<file path="src/rtl/rob_if.sv">
// Rename / writeback / retire signal bundle for the reorder buffer.
// The slave modport is the ROB side; the master modport is the pipeline side.
interface rob_if #(
  parameter int TAG_W  = 4,
  parameter int PREG_W = 6
);
  logic              alloc_valid;
  logic [4:0]        alloc_dr;
  logic [PREG_W-1:0] alloc_dr_p;
  logic [6:0]        alloc_old_dr;
  logic              alloc_ready;
  logic [TAG_W-1:0]  alloc_tag;
  logic              cmpl0_valid, cmpl1_valid;
  logic [TAG_W-1:0]  cmpl0_tag, cmpl1_tag;
  logic [1:0]        retire_valid;
  logic [4:0]        retire_dr0, retire_dr1;
  logic [PREG_W-1:0] retire_dr_p0, retire_dr_p1;
  logic [63:0]       retire_free;
  logic [TAG_W:0]    rob_count;
  logic              rob_empty, rob_full;

  modport master (
    output alloc_valid, alloc_dr, alloc_dr_p, alloc_old_dr,
    output cmpl0_valid, cmpl0_tag, cmpl1_valid, cmpl1_tag,
    input  alloc_ready, alloc_tag, retire_valid, retire_dr0, retire_dr1,
    input  retire_dr_p0, retire_dr_p1, retire_free, rob_count, rob_empty, rob_full
  );

  modport slave (
    input  alloc_valid, alloc_dr, alloc_dr_p, alloc_old_dr,
    input  cmpl0_valid, cmpl0_tag, cmpl1_valid, cmpl1_tag,
    output alloc_ready, alloc_tag, retire_valid, retire_dr0, retire_dr1,
    output retire_dr_p0, retire_dr_p1, retire_free, rob_count, rob_empty, rob_full
  );
endinterface

</file>
<file path="src/rtl/rob.sv">
// Reorder buffer: in-order allocate, two-port out-of-order completion,
// up to two in-order retirements per cycle with a one-hot physical free mask.

module rob_entry #(
  parameter int PREG_W = 6
) (
  input  logic              clk,
  input  logic              rst,
  input  logic              wr,
  input  logic              cmpl,
  input  logic              clr,
  input  logic [4:0]        wr_dr,
  input  logic [PREG_W-1:0] wr_dr_p,
  input  logic [6:0]        wr_old,
  output logic              valid,
  output logic              done,
  output logic [4:0]        dr,
  output logic [PREG_W-1:0] dr_p,
  output logic [6:0]        old_dr
);
  // Allocation wins over a stray completion to the same slot in the same cycle.
  always_ff @(posedge clk) begin
    if (rst) begin
      valid <= 1'b0;
      done  <= 1'b0;
    end else if (wr) begin
      valid <= 1'b1;
      done  <= 1'b0;
    end else if (clr) begin
      valid <= 1'b0;
      done  <= 1'b0;
    end else if (cmpl && valid) begin
      done  <= 1'b1;
    end
  end

  always_ff @(posedge clk) begin
    if (wr) begin
      dr     <= wr_dr;
      dr_p   <= wr_dr_p;
      old_dr <= wr_old;
    end
  end
endmodule

module rob #(
  parameter int DEPTH  = 16,
  parameter int TAG_W  = 4,
  parameter int PREG_W = 6
) (
  input logic clk,
  input logic rst,
  rob_if.slave bus
);
  logic [TAG_W-1:0]             head, head1, tail;
  logic [TAG_W:0]               count;
  logic                         full, alloc_go, fire0, fire1;
  logic [DEPTH-1:0]             ent_valid, ent_done, ent_wr, ent_cmpl, ent_clr;
  logic [DEPTH-1:0][4:0]        ent_dr;
  logic [DEPTH-1:0][PREG_W-1:0] ent_dr_p;
  logic [DEPTH-1:0][6:0]        ent_old;
  logic [63:0]                  free_nxt;

  // Full/empty come from the occupancy count; head==tail is ambiguous.
  assign full            = (count == (TAG_W+1)'(DEPTH));
  assign alloc_go        = bus.alloc_valid & ~full;
  assign bus.alloc_ready = ~full;
  assign bus.alloc_tag   = tail;
  assign bus.rob_count   = count;
  assign bus.rob_empty   = (count == '0);
  assign bus.rob_full    = full;

  assign head1 = head + TAG_W'(1);
  assign fire0 = ent_valid[head] & ent_done[head];
  assign fire1 = fire0 & ent_valid[head1] & ent_done[head1];

  genvar i;
  generate
    for (i = 0; i < DEPTH; i++) begin : g_ent
      assign ent_wr[i]   = alloc_go && (tail == TAG_W'(i));
      assign ent_cmpl[i] = (bus.cmpl0_valid && (bus.cmpl0_tag == TAG_W'(i))) ||
                           (bus.cmpl1_valid && (bus.cmpl1_tag == TAG_W'(i)));
      assign ent_clr[i]  = (fire0 && (head == TAG_W'(i))) ||
                           (fire1 && (head1 == TAG_W'(i)));
      rob_entry #(.PREG_W(PREG_W)) u_ent (
        .clk    (clk),
        .rst    (rst),
        .wr     (ent_wr[i]),
        .cmpl   (ent_cmpl[i]),
        .clr    (ent_clr[i]),
        .wr_dr  (bus.alloc_dr),
        .wr_dr_p(bus.alloc_dr_p),
        .wr_old (bus.alloc_old_dr),
        .valid  (ent_valid[i]),
        .done   (ent_done[i]),
        .dr     (ent_dr[i]),
        .dr_p   (ent_dr_p[i]),
        .old_dr (ent_old[i])
      );
    end
  endgenerate

  // Bit 6 flags "no displaced mapping"; preg 0 is never returned to the pool.
  function automatic logic [63:0] free_bit(input logic [6:0] old);
    free_bit = '0;
    if (!old[6] && (old[5:0] != 6'd0)) free_bit[old[5:0]] = 1'b1;
  endfunction

  always_comb begin
    free_nxt = '0;
    if (fire0) free_nxt = free_nxt | free_bit(ent_old[head]);
    if (fire1) free_nxt = free_nxt | free_bit(ent_old[head1]);
  end

  always_ff @(posedge clk) begin
    if (rst) begin
      head             <= '0;
      tail             <= '0;
      count            <= '0;
      bus.retire_valid <= '0;
      bus.retire_dr0   <= '0;
      bus.retire_dr1   <= '0;
      bus.retire_dr_p0 <= '0;
      bus.retire_dr_p1 <= '0;
      bus.retire_free  <= '0;
    end else begin
      if (alloc_go) tail <= tail + TAG_W'(1);
      if (fire1)      head <= head + TAG_W'(2);
      else if (fire0) head <= head + TAG_W'(1);
      count <= count + (TAG_W+1)'(alloc_go) - (TAG_W+1)'(fire0) - (TAG_W+1)'(fire1);
      bus.retire_valid <= {fire1, fire0};
      bus.retire_dr0   <= fire0 ? ent_dr[head]    : '0;
      bus.retire_dr_p0 <= fire0 ? ent_dr_p[head]  : '0;
      bus.retire_dr1   <= fire1 ? ent_dr[head1]   : '0;
      bus.retire_dr_p1 <= fire1 ? ent_dr_p[head1] : '0;
      bus.retire_free  <= free_nxt;
    end
  end
endmodule

</file>
<file path="src/flat_wrapper.sv">
// flat-port wrapper written by rule: the top's interface ports become plain ports
module rob_flat 
#(
  parameter int DEPTH  = 16,
  parameter int TAG_W  = 4,
  parameter int PREG_W = 6
)
  (clk, rst, bus_alloc_valid, bus_alloc_dr, bus_alloc_dr_p, bus_alloc_old_dr, bus_cmpl0_valid, bus_cmpl0_tag, bus_cmpl1_valid, bus_cmpl1_tag, bus_alloc_ready, bus_alloc_tag, bus_retire_valid, bus_retire_dr0, bus_retire_dr1, bus_retire_dr_p0, bus_retire_dr_p1, bus_retire_free, bus_rob_count, bus_rob_empty, bus_rob_full);
  rob_if #(.TAG_W(TAG_W), .PREG_W(PREG_W)) bus_i ();
  input logic clk;
  input logic rst;
  input wire logic [$bits(bus_i.alloc_valid)-1:0] bus_alloc_valid;
  input wire logic [$bits(bus_i.alloc_dr)-1:0] bus_alloc_dr;
  input wire logic [$bits(bus_i.alloc_dr_p)-1:0] bus_alloc_dr_p;
  input wire logic [$bits(bus_i.alloc_old_dr)-1:0] bus_alloc_old_dr;
  input wire logic [$bits(bus_i.cmpl0_valid)-1:0] bus_cmpl0_valid;
  input wire logic [$bits(bus_i.cmpl0_tag)-1:0] bus_cmpl0_tag;
  input wire logic [$bits(bus_i.cmpl1_valid)-1:0] bus_cmpl1_valid;
  input wire logic [$bits(bus_i.cmpl1_tag)-1:0] bus_cmpl1_tag;
  output wire logic [$bits(bus_i.alloc_ready)-1:0] bus_alloc_ready;
  output wire logic [$bits(bus_i.alloc_tag)-1:0] bus_alloc_tag;
  output wire logic [$bits(bus_i.retire_valid)-1:0] bus_retire_valid;
  output wire logic [$bits(bus_i.retire_dr0)-1:0] bus_retire_dr0;
  output wire logic [$bits(bus_i.retire_dr1)-1:0] bus_retire_dr1;
  output wire logic [$bits(bus_i.retire_dr_p0)-1:0] bus_retire_dr_p0;
  output wire logic [$bits(bus_i.retire_dr_p1)-1:0] bus_retire_dr_p1;
  output wire logic [$bits(bus_i.retire_free)-1:0] bus_retire_free;
  output wire logic [$bits(bus_i.rob_count)-1:0] bus_rob_count;
  output wire logic [$bits(bus_i.rob_empty)-1:0] bus_rob_empty;
  output wire logic [$bits(bus_i.rob_full)-1:0] bus_rob_full;
  assign bus_i.alloc_valid = bus_alloc_valid;
  assign bus_i.alloc_dr = bus_alloc_dr;
  assign bus_i.alloc_dr_p = bus_alloc_dr_p;
  assign bus_i.alloc_old_dr = bus_alloc_old_dr;
  assign bus_i.cmpl0_valid = bus_cmpl0_valid;
  assign bus_i.cmpl0_tag = bus_cmpl0_tag;
  assign bus_i.cmpl1_valid = bus_cmpl1_valid;
  assign bus_i.cmpl1_tag = bus_cmpl1_tag;
  assign bus_alloc_ready = bus_i.alloc_ready;
  assign bus_alloc_tag = bus_i.alloc_tag;
  assign bus_retire_valid = bus_i.retire_valid;
  assign bus_retire_dr0 = bus_i.retire_dr0;
  assign bus_retire_dr1 = bus_i.retire_dr1;
  assign bus_retire_dr_p0 = bus_i.retire_dr_p0;
  assign bus_retire_dr_p1 = bus_i.retire_dr_p1;
  assign bus_retire_free = bus_i.retire_free;
  assign bus_rob_count = bus_i.rob_count;
  assign bus_rob_empty = bus_i.rob_empty;
  assign bus_rob_full = bus_i.rob_full;
  rob #(.DEPTH(DEPTH), .TAG_W(TAG_W), .PREG_W(PREG_W)) u_core (.clk(clk), .rst(rst), .bus(bus_i));
endmodule
</file>
<file path="config.mk">
export PLATFORM = asap7
export DESIGN_NAME = rob_flat
export DESIGN_NICKNAME = d
export VERILOG_FILES = /design/src/rtl/rob_if.sv /design/src/rtl/rob.sv /design/src/flat_wrapper.sv
export SDC_FILE = /design/constraint.sdc
export NUM_CORES = 1
export LEC_CHECK = 0
export BUFFER_PORTS_ARGS = -buffer_cell BUFx2_ASAP7_75t_R
export CAP_MARGIN = 40
export CELL_PAD_IN_SITES_DETAIL_PLACEMENT = 0
export CELL_PAD_IN_SITES_GLOBAL_PLACEMENT = 1
export CORE_ASPECT_RATIO = 0.9
export CORE_MARGIN = 0.5
export CORE_UTILIZATION = 53
export CORNER = TC
export DETAILED_ROUTE_END_ITERATION = 12
export PLACE_DENSITY = 0.95
export SETUP_SLACK_MARGIN = 40.0
export SYNTH_ARGS = -nofsm -noshare
export SYNTH_HDL_FRONTEND = slang
export SYNTH_SLANG_ARGS = --single-unit
</file>
<file path="constraint.sdc">
# times in ps, capacitances in fF
create_clock -name clk -period 1230 [get_ports clk]
set_clock_uncertainty 20 [all_clocks]
set_input_delay 123 -clock clk [delete_from_list [all_inputs] [get_ports clk]]
set_output_delay 123 -clock clk [all_outputs]
set_load 2 [all_outputs]
</file>
== Word-level counts from Yosys, hierarchy flattened ==
Index checks and enable logic that the tools add are counted.

* Register bits: 421

* Add/sub/neg operators: 6
* Order comparisons: 6
* Mux-type cells: 63
* Reductions and logical operators: 177
* Bitwise operators: 8
* Eq/ne operators: 76

{| class="wikitable"
|+ Operators with widths
! operator !! number
|-
| $mux W64 || 5
|-
| $eq A4 B4 Y1 const B || 40
|-
| $logic_and A1 B1 Y1 || 100
|-
| $eq A4 B3 Y1 const B || 20
|-
| $or A64 B64 Y64 || 1
|-
| $bmux W7 S4 || 2
|-
| $bmux W6 S4 || 2
|-
| $reduce_or A3 Y1 || 16
|-
| $bmux W5 S4 || 2
|-
| $eq A4 B2 Y1 const B || 10
|-
| $mux W1 || 38
|-
| $reduce_bool A2 Y1 || 17
|-
| $logic_or A1 B1 Y1 || 32
|-
| $eq A4 B1 Y1 const B || 5
|-
| $logic_not A4 Y1 || 5
|-
| $bmux W1 S4 || 4
|-
| $lt A6 B7 Y1 const B || 2
|-
| $mux W7 || 2
|-
| $demux W1 S6 || 2
|-
| $ge A6 B1 Y1 const B || 2
|-
| $mux W6 || 2
|-
| $reduce_bool A6 Y1 || 2
|-
| $lt A4 B5 Y1 const B || 2
|-
| $mux W5 || 2
|-
| 11 further kinds || 21
|}

== Depth between registers and ports, before layout ==
Gate-level depths: netlist (run 1).

* Depth after elaboration: 11
* Depth in mapped cells: 14

== Cells and area by module ==
From an unflattened synthesis (run 1), not the netlist that was laid out.

* Cell total of the unflattened synthesis: 2961
* Area, all modules: 344.569 µm²

{| class="wikitable"
|+ Modules (own cells, without submodules)
! module !! area each (µm²) !! cells each !! instances
|-
| rob_entry || 11.183 || 86 || 16
|-
| rob || 165.643 || 1585 || 1
|}

== Worst setup path after synthesis (run 1) ==
Ideal clock, no wire load.

* Path kind: register to register
* Start point: register u_core.head[1]
* End point: register u_core.count[3] (netlist: u_core.bus.rob_count[3])
* Arrival: 442.4 ps
* Stages on the path, launching flop included: 15
* Clock period less this slack: 479.6 ps
* Library setup time: 17.2 ps
* Path buffers: 4
* Path slack: 750.4 ps
* Cells stage by stage: DFFHQNx1 BUFx6f BUFx12f BUFx3 OA211x2 OA33x2 AND2x2 NAND2x1 BUFx2 AND3x1 OAI21x1 FAx1 XNOR2x2 XNOR2x2 AND2x2

* Cells in the longest elaborated chain, start to end: 6
* Elaborated cells on any way between the ends: 14

{| class="wikitable"
|+ Ends and longest elaborated chain
! element !! RTL line !! source
|-
| start: declaration || rob.sv:55 || <nowiki>logic [TAG_W-1:0] head, head1, tail;</nowiki>
|-
| start signal: assignment || rob.sv:128 || <nowiki>if (fire1) head <= head + TAG_W'(2);</nowiki>
|-
| start signal: assignment || rob.sv:129 || <nowiki>else if (fire0) head <= head + TAG_W'(1);</nowiki>
|-
| $add A4 B1 Y4 or $bmux W1 S4 (tied branches) || rob.sv:73, rob.sv:74 ||
|-
| $bmux W1 S4 or $mux W1 (tied branches) || rob.sv:75, rob.sv:74 ||
|-
| $mux W1 (implied by the code) or $and A1 B1 Y1 (tied branches) || rob.sv:75, rob.sv:74 ||
|-
| $and A1 B1 Y1 (2 in a row) || rob.sv:75 || <nowiki>assign fire1 = fire0 & ent_valid[head1] & ent_done[head1];</nowiki>
|-
| $sub A5 B1 Y5 (*) || rob.sv:130 || <nowiki>count <= count + (TAG_W+1)'(alloc_go) - (TAG_W+1)'(fire0) - (TAG_W+1)'(fire1);</nowiki>
|-
| end signal: assignment || rob.sv:130 ||
|-
| end: declaration || rob.sv:56 || <nowiki>logic [TAG_W:0] count;</nowiki>
|}

Every way passes the cells marked *; elsewhere a longest branch is shown, timed or not. The select of a mux whose other input is x is not followed.
A chain may end at the register's enable or synchronous reset.

== Worst setup path after layout (run 1) ==
* Start point: register u_core.head[1]
* End point: register u_core.bus.retire_free[13] (netlist name)

* Cells in the longest elaborated chain, start to end: 11
* Elaborated cells on any way between the ends: 38

{| class="wikitable"
|+ Ends and longest elaborated chain
! element !! RTL line !! source
|-
| $add A4 B1 Y4 || rob.sv:73 || <nowiki>assign head1 = head + TAG_W'(1);</nowiki>
|-
| $bmux W7 S4 || rob.sv:112 || <nowiki>if (fire1) free_nxt = free_nxt | free_bit(ent_old[head1]);</nowiki>
|-
| $mux W7 (implied by the code) || rob.sv:112 ||
|-
| $lt A6 B7 Y1 (implied by the code) or $ge A6 B1 Y1 (tied branches) || rob.sv:106 || <nowiki>if (!old[6] && (old[5:0] != 6'd0)) free_bit[old[5:0]] = 1'b1;</nowiki>
|-
| $logic_and A1 B1 Y1 (implied by the code) || rob.sv:106 ||
|-
| $mux W1 (implied by the code) || rob.sv:106 ||
|-
| $demux W1 S6 || rob.sv:106 ||
|-
| $mux W64 || rob.sv:106 ||
|-
| $mux W64 || rob.sv:112 ||
|-
| $or A64 B64 Y64 || rob.sv:112 ||
|-
| $mux W64 (*) || rob.sv:112 ||
|}

Marked as above.

==> impl_metrics.tcl, run 1 <==
set metrics [dict create \
    status "finished clean" \
    cts.path.max_buffers 3 \
    io_buffers 129 \
    die_x_um 27.4 \
    finish.utilization 0.559 \
    wl_per_cell_um 2.80 \
    ys_ff_latch 420 \
    grt_usage 0.141 \
    fin_crit_ps 769 \
    critPathKind "reg2reg" \
    place_hpwl_um 5250 \
    synthArstFlopShare 0 \
    ys_types 46 \
    core_um2 618 \
    yosysSeqAreaShare 0.369 \
    rows 87 \
    arrival_ps 825 \
    hold_viol 0 \
    power_mw 0.985 \
    design_area_um2 345 \
    r2r_cells 10 \
    cts_setup_buffers 0 \
    hold_path_depth 1 \
    die_h_um 24.8 \
    ys.flop_type "DFFHQNx1" \
    tns_ps 0 \
    ctsResizeCount 0 \
    clk_latency_ps 99 \
    wl_m4_um 1230 \
    hold_path_class "reg2reg" \
    slew_headroom 0.0751 \
    period_share 0.625 \
    setup_viol 0 \
    pin_count 131 \
    worst_slew_pin_slew_ps 296 \
    antenna-diode-count 0 \
    drc 0 \
    ys_warn_count 1 \
    ant_nets 0 \
    clock_sinks 420 \
    nNetsFinal 2738 \
    drtIter0Drc 661 \
    maxCapViolations 0 \
    setup_ws_ps 461 \
    dp_slack_ps 524 \
    path_clk_slew_ps 19 \
    gp_congestion 0.618 \
    routed_wl_um 8250 \
    layout_commonest_cell "DFFHQNx1" \
    yosys.area.top_type_share 0.369 \
    worst_setup_path_start_kind "flop" \
    overflow 0 \
    dieArea_um2 678 \
    grt_pass1_wl_um 12100 \
    initial_core_util 0.538 \
    rsz0062_at_grt "no" \
    p_leak_nw 352 \
    peakVddDrop_v 0.00146 \
    synth_area_leaders "DFFHQNx1 (37%), AO21x1 (9.3%), OA211x2 (9.1%), NAND2x1 (6.2%), NOR2x1 (5.6%)" \
    slew_viol_final 0 \
    m2_length_um 2880 \
    yosys.area.top_type "DFFHQNx1" \
    cts_root_buffer "BUFx8" \
    dr_wl_m3_um 3930 \
    grt_pass1_vias 21400 \
    drive_gt1_frac 0.295 \
    synth_nets 2785 \
    syn_inst 2753 \
    synth.avg_cell_area_um2 0.121 \
    cts_tree "built" \
    htree_levels 1 \
    end_kind "flop" \
    vias 25100 \
    via_per_inst 8.54 \
    cp_max_fo 90 \
    num-fill-cells 3040 \
    cts_inserted_buffers 24 \
    crit_required_ps 1287 \
    dr.pass1.iters 5 \
    hold_buffers 0 \
    synth_area_um2 332 \
    grt_max_degree 105 \
    dpl_cell_area_um2 334 \
    areaGrowthSynthToFinish_pct 3.88 \
    mostFrequentLayoutCells "DFFHQNx1 (418), AO21x1 (354), INVx1 (286)" \
    power_per_cell_area_nw_per_um2 2850 \
    fmax_mhz 1300 \
]
==> critical path, cell delays in order (launching register included) <==
cell and delay (ps):
DFFHQNx3 128, BUFx6f 59, BUFx24 50, OR2x6 53
XNOR2x1 76, NAND2x1 65, OA33x2 44, NAND2x1 15
OR3x1 89, OA33x2 67, NOR2x1 12
==> synthesized netlist by cell type, types with 3 or more instances <==
cell type  number
OA211x2       258
NOR2x2          5
AO221x1         8
BUFx3          24
NOR2x1        213
AND2x2        178
OR3x1         132
BUFx2         192
BUFx6f          7
AND3x1         82
XNOR2x2        12
OA21x2         72
AND4x1         15
AND5x1          3
AOI21x1        59
DFFHQNx1      420
AO32x1         27
BUFx4f          5
OR4x1          18
AO21x1        354
AOI211x1       13
NAND2x1       235
OR2x2          39
AO211x2         3
OA33x2         20
OAI21x1        10
AO22x1          7
OAI22x1        23
NOR3x1         10
INVx1         287
==> per-layer routing <==
metal  GRT usage  up-vias  part of all wire
M7             0        -                 0
M1             -     9273                 -
M6             0        0           0.00024
M5        0.0245        4             0.025
M3         0.282     2183              0.48
M4        0.0389      204              0.15
M2         0.338    13500              0.35
==> sequential cells by signal, indices dropped and copies added (netlist names), 6 cells and up <==
register	flops
u_core.g_ent.u_ent.old_dr	112
u_core.g_ent.u_ent.dr_p	96
u_core.g_ent.u_ent.dr	80
u_core.bus.retire_free	63
u_core.g_ent.u_ent.done	16
u_core.g_ent.u_ent.valid	16
u_core.bus.retire_dr_p0	6
u_core.bus.retire_dr_p1	6
==> metrics by stage <==
step,cells,hold WS (ps)
floorplan,2753,31.1
global placement,2893,32.6
detailed placement,2897,32.4
CTS,2941,32.9
global route,2942,33.9
finish,2942,32.9
==> cells by family after synthesis <==
| kind of cell | synth area share |
|---|---|
| xor+xnor | 0.00632 |
| compound gates | 0.279 |
| buf+inv | 0.0930 |
| simple gates | 0.252 |
| flops | 0.369 |
| other cells | 0.000132 |
| fa+ha+maj | 0.00101 |
==> area by class of cell <==
cell class,instances,area [um2],share of cell area
clock buffers,40,10.6,0.0308
clock inverters,4,0.365,0.00106
inverters,289,12.7,0.0369
multi-input cells,1813,179,0.518
flip-flops and latches,420,123,0.355
well taps,218,6.36,0.0184
tie cells,1,0.0437,0.000127
repair buffers,157,13.6,0.0395
==> power by group <==
group / total (mW) / internal (mW) / switching, mW
clock: 0.329 / 0.183 / 0.146
sequential: 0.485 / 0.460 / 0.0243
combinational: 0.171 / 0.0834 / 0.0877
total: 0.985 / 0.726 / 0.258
==> path summary, 6_finish.rpt <==
path	startpoint	slack [ps]	endpoint
setup / recovery	u_core.head[1]	461	u_core.bus.retire_free[13]
hold / removal	u_core.g_ent[15].u_ent.valid	33	u_core.g_ent[15].u_ent.valid
setup reg to reg	u_core.head[1]	461	u_core.bus.retire_free[13]
hold reg to reg	u_core.g_ent[15].u_ent.valid	33	u_core.g_ent[15].u_ent.valid
No activity file was read; power rests on OpenSTA's default activity.
==> run 2, diff against run 1 <==
CORE_UTILIZATION = 49   (was 53)
PLACE_DENSITY = 0.92   (was 0.95)
clock period = 760 ps   (was 1230 ps; I/O delays follow)
==> impl_metrics.tcl, run 2 (synthesized netlist as in run 1, its figures left out) <==
set metrics [dict create \
    vias 25300 \
    maxCapViolations 0 \
    drtIter0Drc 857 \
    antenna-diode-count 0 \
    rows 91 \
    ctsResizeCount 0 \
    slew_headroom 0.186 \
    crit_required_ps 833 \
    power_per_cell_area_nw_per_um2 4520 \
    fmax_mhz 1560 \
    slew_viol_final 0 \
    htree_levels 1 \
    largest_registers "u_core.g_ent.u_ent.old_dr: 112 flops, u_core.g_ent.u_ent.dr_p: 96 flops, u_core.g_ent.u_ent.dr: 80 flops" \
    dieArea_um2 731 \
    p_leak_nw 347 \
    arrival_ps 714 \
    areaGrowthSynthToFinish_pct 3.63 \
    worst_path_dominant_cell_family "buffers and inverters" \
    grt_pass1_vias 21600 \
    wl_per_cell_um 2.84 \
    dr.pass1.iters 6 \
    nNetsFinal 2754 \
    fin_crit_ps 641 \
    cp_max_fo 53 \
    core_um2 673 \
    io_buffers 129 \
    initial_core_util 0.494 \
    grt_max_degree 150 \
    cts_tree "built" \
    die_x_um 28.4 \
    hold_path_class "in2reg" \
    whs_ps 3.15 \
    cts.path.max_buffers 3 \
    cpPeakStageDelay_ps 114 \
    crit_path_top_delay_cell "DFFHQNx3" \
    peakVddDrop_v 0.00300 \
    finish.utilization 0.512 \
    ant_nets 0 \
    place_hpwl_um 5370 \
    overflow 0 \
    status "finished clean" \
    hold_buffers 11 \
    worstPathCellList "INVx3 -> BUFx3 -> OA211x2 -> OA33x2 -> NAND2x1 -> OR3x1 -> NOR2x1 -> AO32x1" \
    regMostFlops "u_core.g_ent.u_ent.old_dr" \
    grt_pass1_wl_um 12300 \
    cts_root_buffer "BUFx8" \
    via_per_inst 8.53 \
    setup_ws_ps 119 \
    clock_sinks 420 \
    cts_inserted_buffers 23 \
    path_clk_slew_ps 17 \
    path_buf_inv 2 \
    layout_commonest_cell "DFFHQNx1" \
    critPathKind "reg2reg" \
    mostFrequentLayoutCells "DFFHQNx1 (418), AO21x1 (354), INVx1 (286)" \
    clk_latency_ps 101 \
    rsz0062_at_grt "no" \
    drc 0 \
    end_kind "flop" \
    gp_congestion 0.609 \
    tns_ps 0 \
    routed_wl_um 8410 \
    drive_gt1_frac 0.298 \
    dp_slack_ps 148 \
    grt_usage 0.133 \
    period_share 0.843 \
    largest_reg_flops 112 \
    hold_viol 0 \
    pin_count 131 \
    die_h_um 25.7 \
    cts_setup_buffers 0 \
    setup_viol 0 \
    worst_slew_pin_slew_ps 261 \
    worst_setup_path_start_kind "flop" \
]
[run 2: cell types whose count changed in the layout (fill, tap and decap cells not counted), sizes merged]
cell,delta
BUF,+14
[run 2: path summary, 6_finish.rpt]
kind / endpoint / startpoint / slack [ps] / cells after the start
worst max-delay path: u_core.bus.retire_free[21] / u_core.head[0] / 119 / 8
worst min-delay path: u_core.g_ent[5].u_ent.old_dr[6] / bus_alloc_old_dr[6] / 3 / 2
worst max register to register: u_core.bus.retire_free[21] / u_core.head[0] / 119 / 8
worst min register to register: u_core.g_ent[11].u_ent.valid / u_core.g_ent[11].u_ent.valid / 33 / 1
[run 2: per-stage QoR]
stage / area, um2 / total power [mW] / std cells
2_1_floorplan: 332 / 1.05 / 2753
3_3_place_gp: 333 / 1.07 / 2912
3_5_place_dp: 333 / 1.08 / 2912
4_1_cts: 344 / 1.55 / 2964
5_1_grt: 344 / 1.59 / 2966
6_report: 344 / 1.56 / 2966
[run 2: metal layers]
layer  track usage  part of all wire  vias to the layer above  wire length, um
M7               0                 0                        -                0
M2           0.334              0.35                    13600             2970
M4          0.0317              0.15                      181             1280
M6               0                 0                        0                0
M1               -                 -                     9303                -
M5          0.0198             0.021                        0              180
M3           0.263              0.47                     2230             3980
[run 2: report_power, final]
group / leakage (nW) / total, mW / switching [mW] / internal [mW]
registers: 92.1 / 0.784 / 0.0399 / 0.744
clock network: 15.0 / 0.494 / 0.233 / 0.261
logic: 239 / 0.278 / 0.141 / 0.136
[run 2: layout make-up]
type / count / area (um2)
clock buffer: 37 / 9.43
clock inverter: 4 / 0.394
fill: 3267 / 328
inverter: 289 / 12.7
multi-input combinational: 1813 / 179
sequential: 420 / 123
tap: 228 / 6.65
tie: 1 / 0.0437
timing repair buffer: 174 / 13.7
[run 2: worst register-to-register path, stage by stage, from the launching register on]
cell	delay, ps
DFFHQNx3	114
INVx3	92
BUFx3	104
OA211x2	71
OA33x2	47
NAND2x1	23
OR3x1	84
NOR2x1	44
AO32x1	40
==> run 3, diff against run 2 <==
ABC_AREA = 1   (was default)
clock period = 617 ps   (was 760 ps; I/O delays follow)
==> impl_metrics.tcl, run 3 <==
set metrics [dict create \
    status "finished clean" \
    wl_per_cell_um 2.98 \
    arrival_ps 659 \
    io_buffers 129 \
    antenna-diode-count 0 \
    worst_slew_pin_slew_ps 255 \
    swShare 0.276 \
    vias 25900 \
    syn_inst 2754 \
    wl_m4_um 1480 \
    overflow 0 \
    period_share 0.960 \
    synth_area_leaders "DFFHQNx1 (37%), AO21x1 (8.2%), AND3x1 (7.8%), AO22x1 (6.0%), INVx1 (5.7%)" \
    layout_commonest_cell "INVx1" \
    dieArea_um2 736 \
    clk_latency_ps 99 \
    cts_tree "built" \
    nNetsFinal 2799 \
    fmax_mhz 1690 \
    p_leak_nw 327 \
    drc 0 \
    clock_sinks 420 \
    dr_wl_m3_um 4210 \
    cts.path.max_buffers 3 \
    grt_pass1_vias 22600 \
    path_clk_slew_ps 17 \
    finish.utilization 0.525 \
    synth.avg_cell_area_um2 0.122 \
    yosys-top-cells-count "INVx1 (434), DFFHQNx1 (420), AO21x1 (314), AND3x1 (300), BUFx2 (201)" \
    pwr-share-clk 0.353 \
    ys_types 37 \
    yosysMostFrequentCell "INVx1" \
    die_h_um 25.8 \
    pwr-share-comb 0.167 \
    synth_compound_gate_area_share 0.297 \
    synthSimpleGateAreaFrac 0.224 \
    dr.pass1.iters 6 \
    grt_pass1_wl_um 13100 \
    pin_count 131 \
    num-fill-cells 3291 \
    ys.flop_type "DFFHQNx1" \
    gp_congestion 0.601 \
    yosys.area.top_type_share 0.366 \
    setup_viol 0 \
    synth_comb_area_leader "compound AO/OA/AOI/OAI gates" \
    drive_gt1_frac 0.156 \
    ant_nets 0 \
    die_x_um 28.5 \
    crit_required_ps 684 \
    whs_ps 4.90 \
    core_um2 675 \
    ys_warn_count 1 \
    yosys.area.top_type "DFFHQNx1" \
    worst_setup_path_start_kind "flop" \
    rsz0062_at_grt "no" \
    regMostFlops "u_core.g_ent.u_ent.old_dr" \
    grt_usage 0.141 \
    critPathKind "reg2reg" \
    ys_ff_latch 420 \
    power.switching_mw 0.536 \
    areaGrowthSynthToFinish_pct 5.91 \
    routed_wl_um 8990 \
    hold_viol 0 \
    yosysSeqAreaShare 0.366 \
    largest_reg_flops 112 \
    p_int_mw 1.41 \
    place_hpwl_um 5610 \
    slew_headroom 0.204 \
    mostFrequentLayoutCells "INVx1 (434), DFFHQNx1 (419), AO21x1 (314)" \
    peakVddDrop_v 0.00319 \
    pwr-share-seq 0.479 \
    yosys.area_share.xor_xnor 0.00240 \
    largest_registers "u_core.g_ent.u_ent.old_dr: 112 flops, u_core.g_ent.u_ent.dr_p: 96 flops, u_core.g_ent.u_ent.dr: 80 flops" \
    top_layer "M6" \
    grt_max_degree 90 \
    power_per_cell_area_nw_per_um2 5490 \
    synth_fa_ha_area_frac 0.000610 \
    m2_length_um 3080 \
    rows 91 \
    slew_viol_final 0 \
    maxCapViolations 0 \
    fin_crit_ps 592 \
    via_per_inst 8.60 \
    htree_levels 1 \
    drtIter0Drc 742 \
    synthArstFlopShare 0 \
    cts_inserted_buffers 24 \
    end_kind "flop" \
    cp_max_fo 63 \
    initial_core_util 0.496 \
    synth_nets 2786 \
    hold_path_class "in2reg" \
    cts_root_buffer "BUFx8" \
    synth_area_um2 335 \
    tns_ps 0 \
]
run 3: cell type report:
cell class | instances | area, um2 | area share
multi-input combinational | 1668 | 176 | 0.498
sequential | 420 | 122 | 0.346
inverter | 438 | 19.3 | 0.0544
timing repair buffer | 214 | 17.9 | 0.0506
clock buffer | 38 | 10.9 | 0.0308
tap | 228 | 6.65 | 0.0188
clock inverter | 6 | 0.816 | 0.00230
tie | 1 | 0.0437 | 0.000123
run 3: critical path: stages, from the launching register on:
cell      delay, ps
DFFHQNx1         66
BUFx6f           41
INVx4            15
NOR2x1           13
BUFx10           37
BUFx4f           50
AO22x1           35
OAI21x1          12
AND3x1           39
NOR2x1           28
NOR2x1           18
AOI21x1          13
BUFx8            50
NAND3x2          43
AOI21x1          17
run 3: stage by stage:
step | area (um2) | instances | worst slack, ps | power, mW
after floorplan | 335 | 2754 | 147 | 1.24
after global placement | 339 | 2946 | 82.3 | 1.27
after detailed placement | 339 | 2946 | 79.1 | 1.27
after CTS | 352 | 3007 | 68.2 | 1.93
after global routing | 354 | 3013 | 42.8 | 1.97
final | 354 | 3013 | 24.7 | 1.94
run 3: cells by family after synthesis:
| logic type | Yosys count |
|---|---|
| DFF | 420 |
| AOI/OAI and AO/OA | 879 |
| buffers and inverters | 665 |
| xor gates and xnor gates | 5 |
| other | 1 |
| and+or+nand+nor | 783 |
| adders and majority gates | 1 |
run 3: repair_timing:
action	in CTS	in global routing
hold endpoints to repair	131	0
setup buffers	0	4
endpoints found under the setup margin	0	39
hold buffers	17	0
resized for setup	0	12
run 3: power groups by stage:
stage          clock, mW  sequential, mW  combinational, mW
2_1_floorplan          0           0.958              0.278
3_3_place_gp           0           0.961              0.306
3_5_place_dp           0           0.961              0.310
4_1_cts            0.681           0.933              0.314
5_1_grt            0.704           0.933              0.338
6_report           0.687           0.932              0.325
run 3: final timing paths:
kind / startpoint / slack, ps / cells past startpoint / end
worst max-delay path: u_core.head[0] / 25 / 14 / u_core.bus.retire_free[4]
worst min-delay path: bus_alloc_dr_p[4] / 5 / 3 / u_core.g_ent[1].u_ent.dr_p[4]
worst max register to register: u_core.head[0] / 25 / 14 / u_core.bus.retire_free[4]
worst min register to register: u_core.g_ent[0].u_ent.valid / 37 / 1 / u_core.g_ent[0].u_ent.valid
run 3: layer usage:
metal  global-route usage  vias up
M1                      -     9372
M2                  0.340    13900
M3                  0.280     2429
M4                 0.0449      235
M5                 0.0211        2
M6                      0        0
M7                      0        -
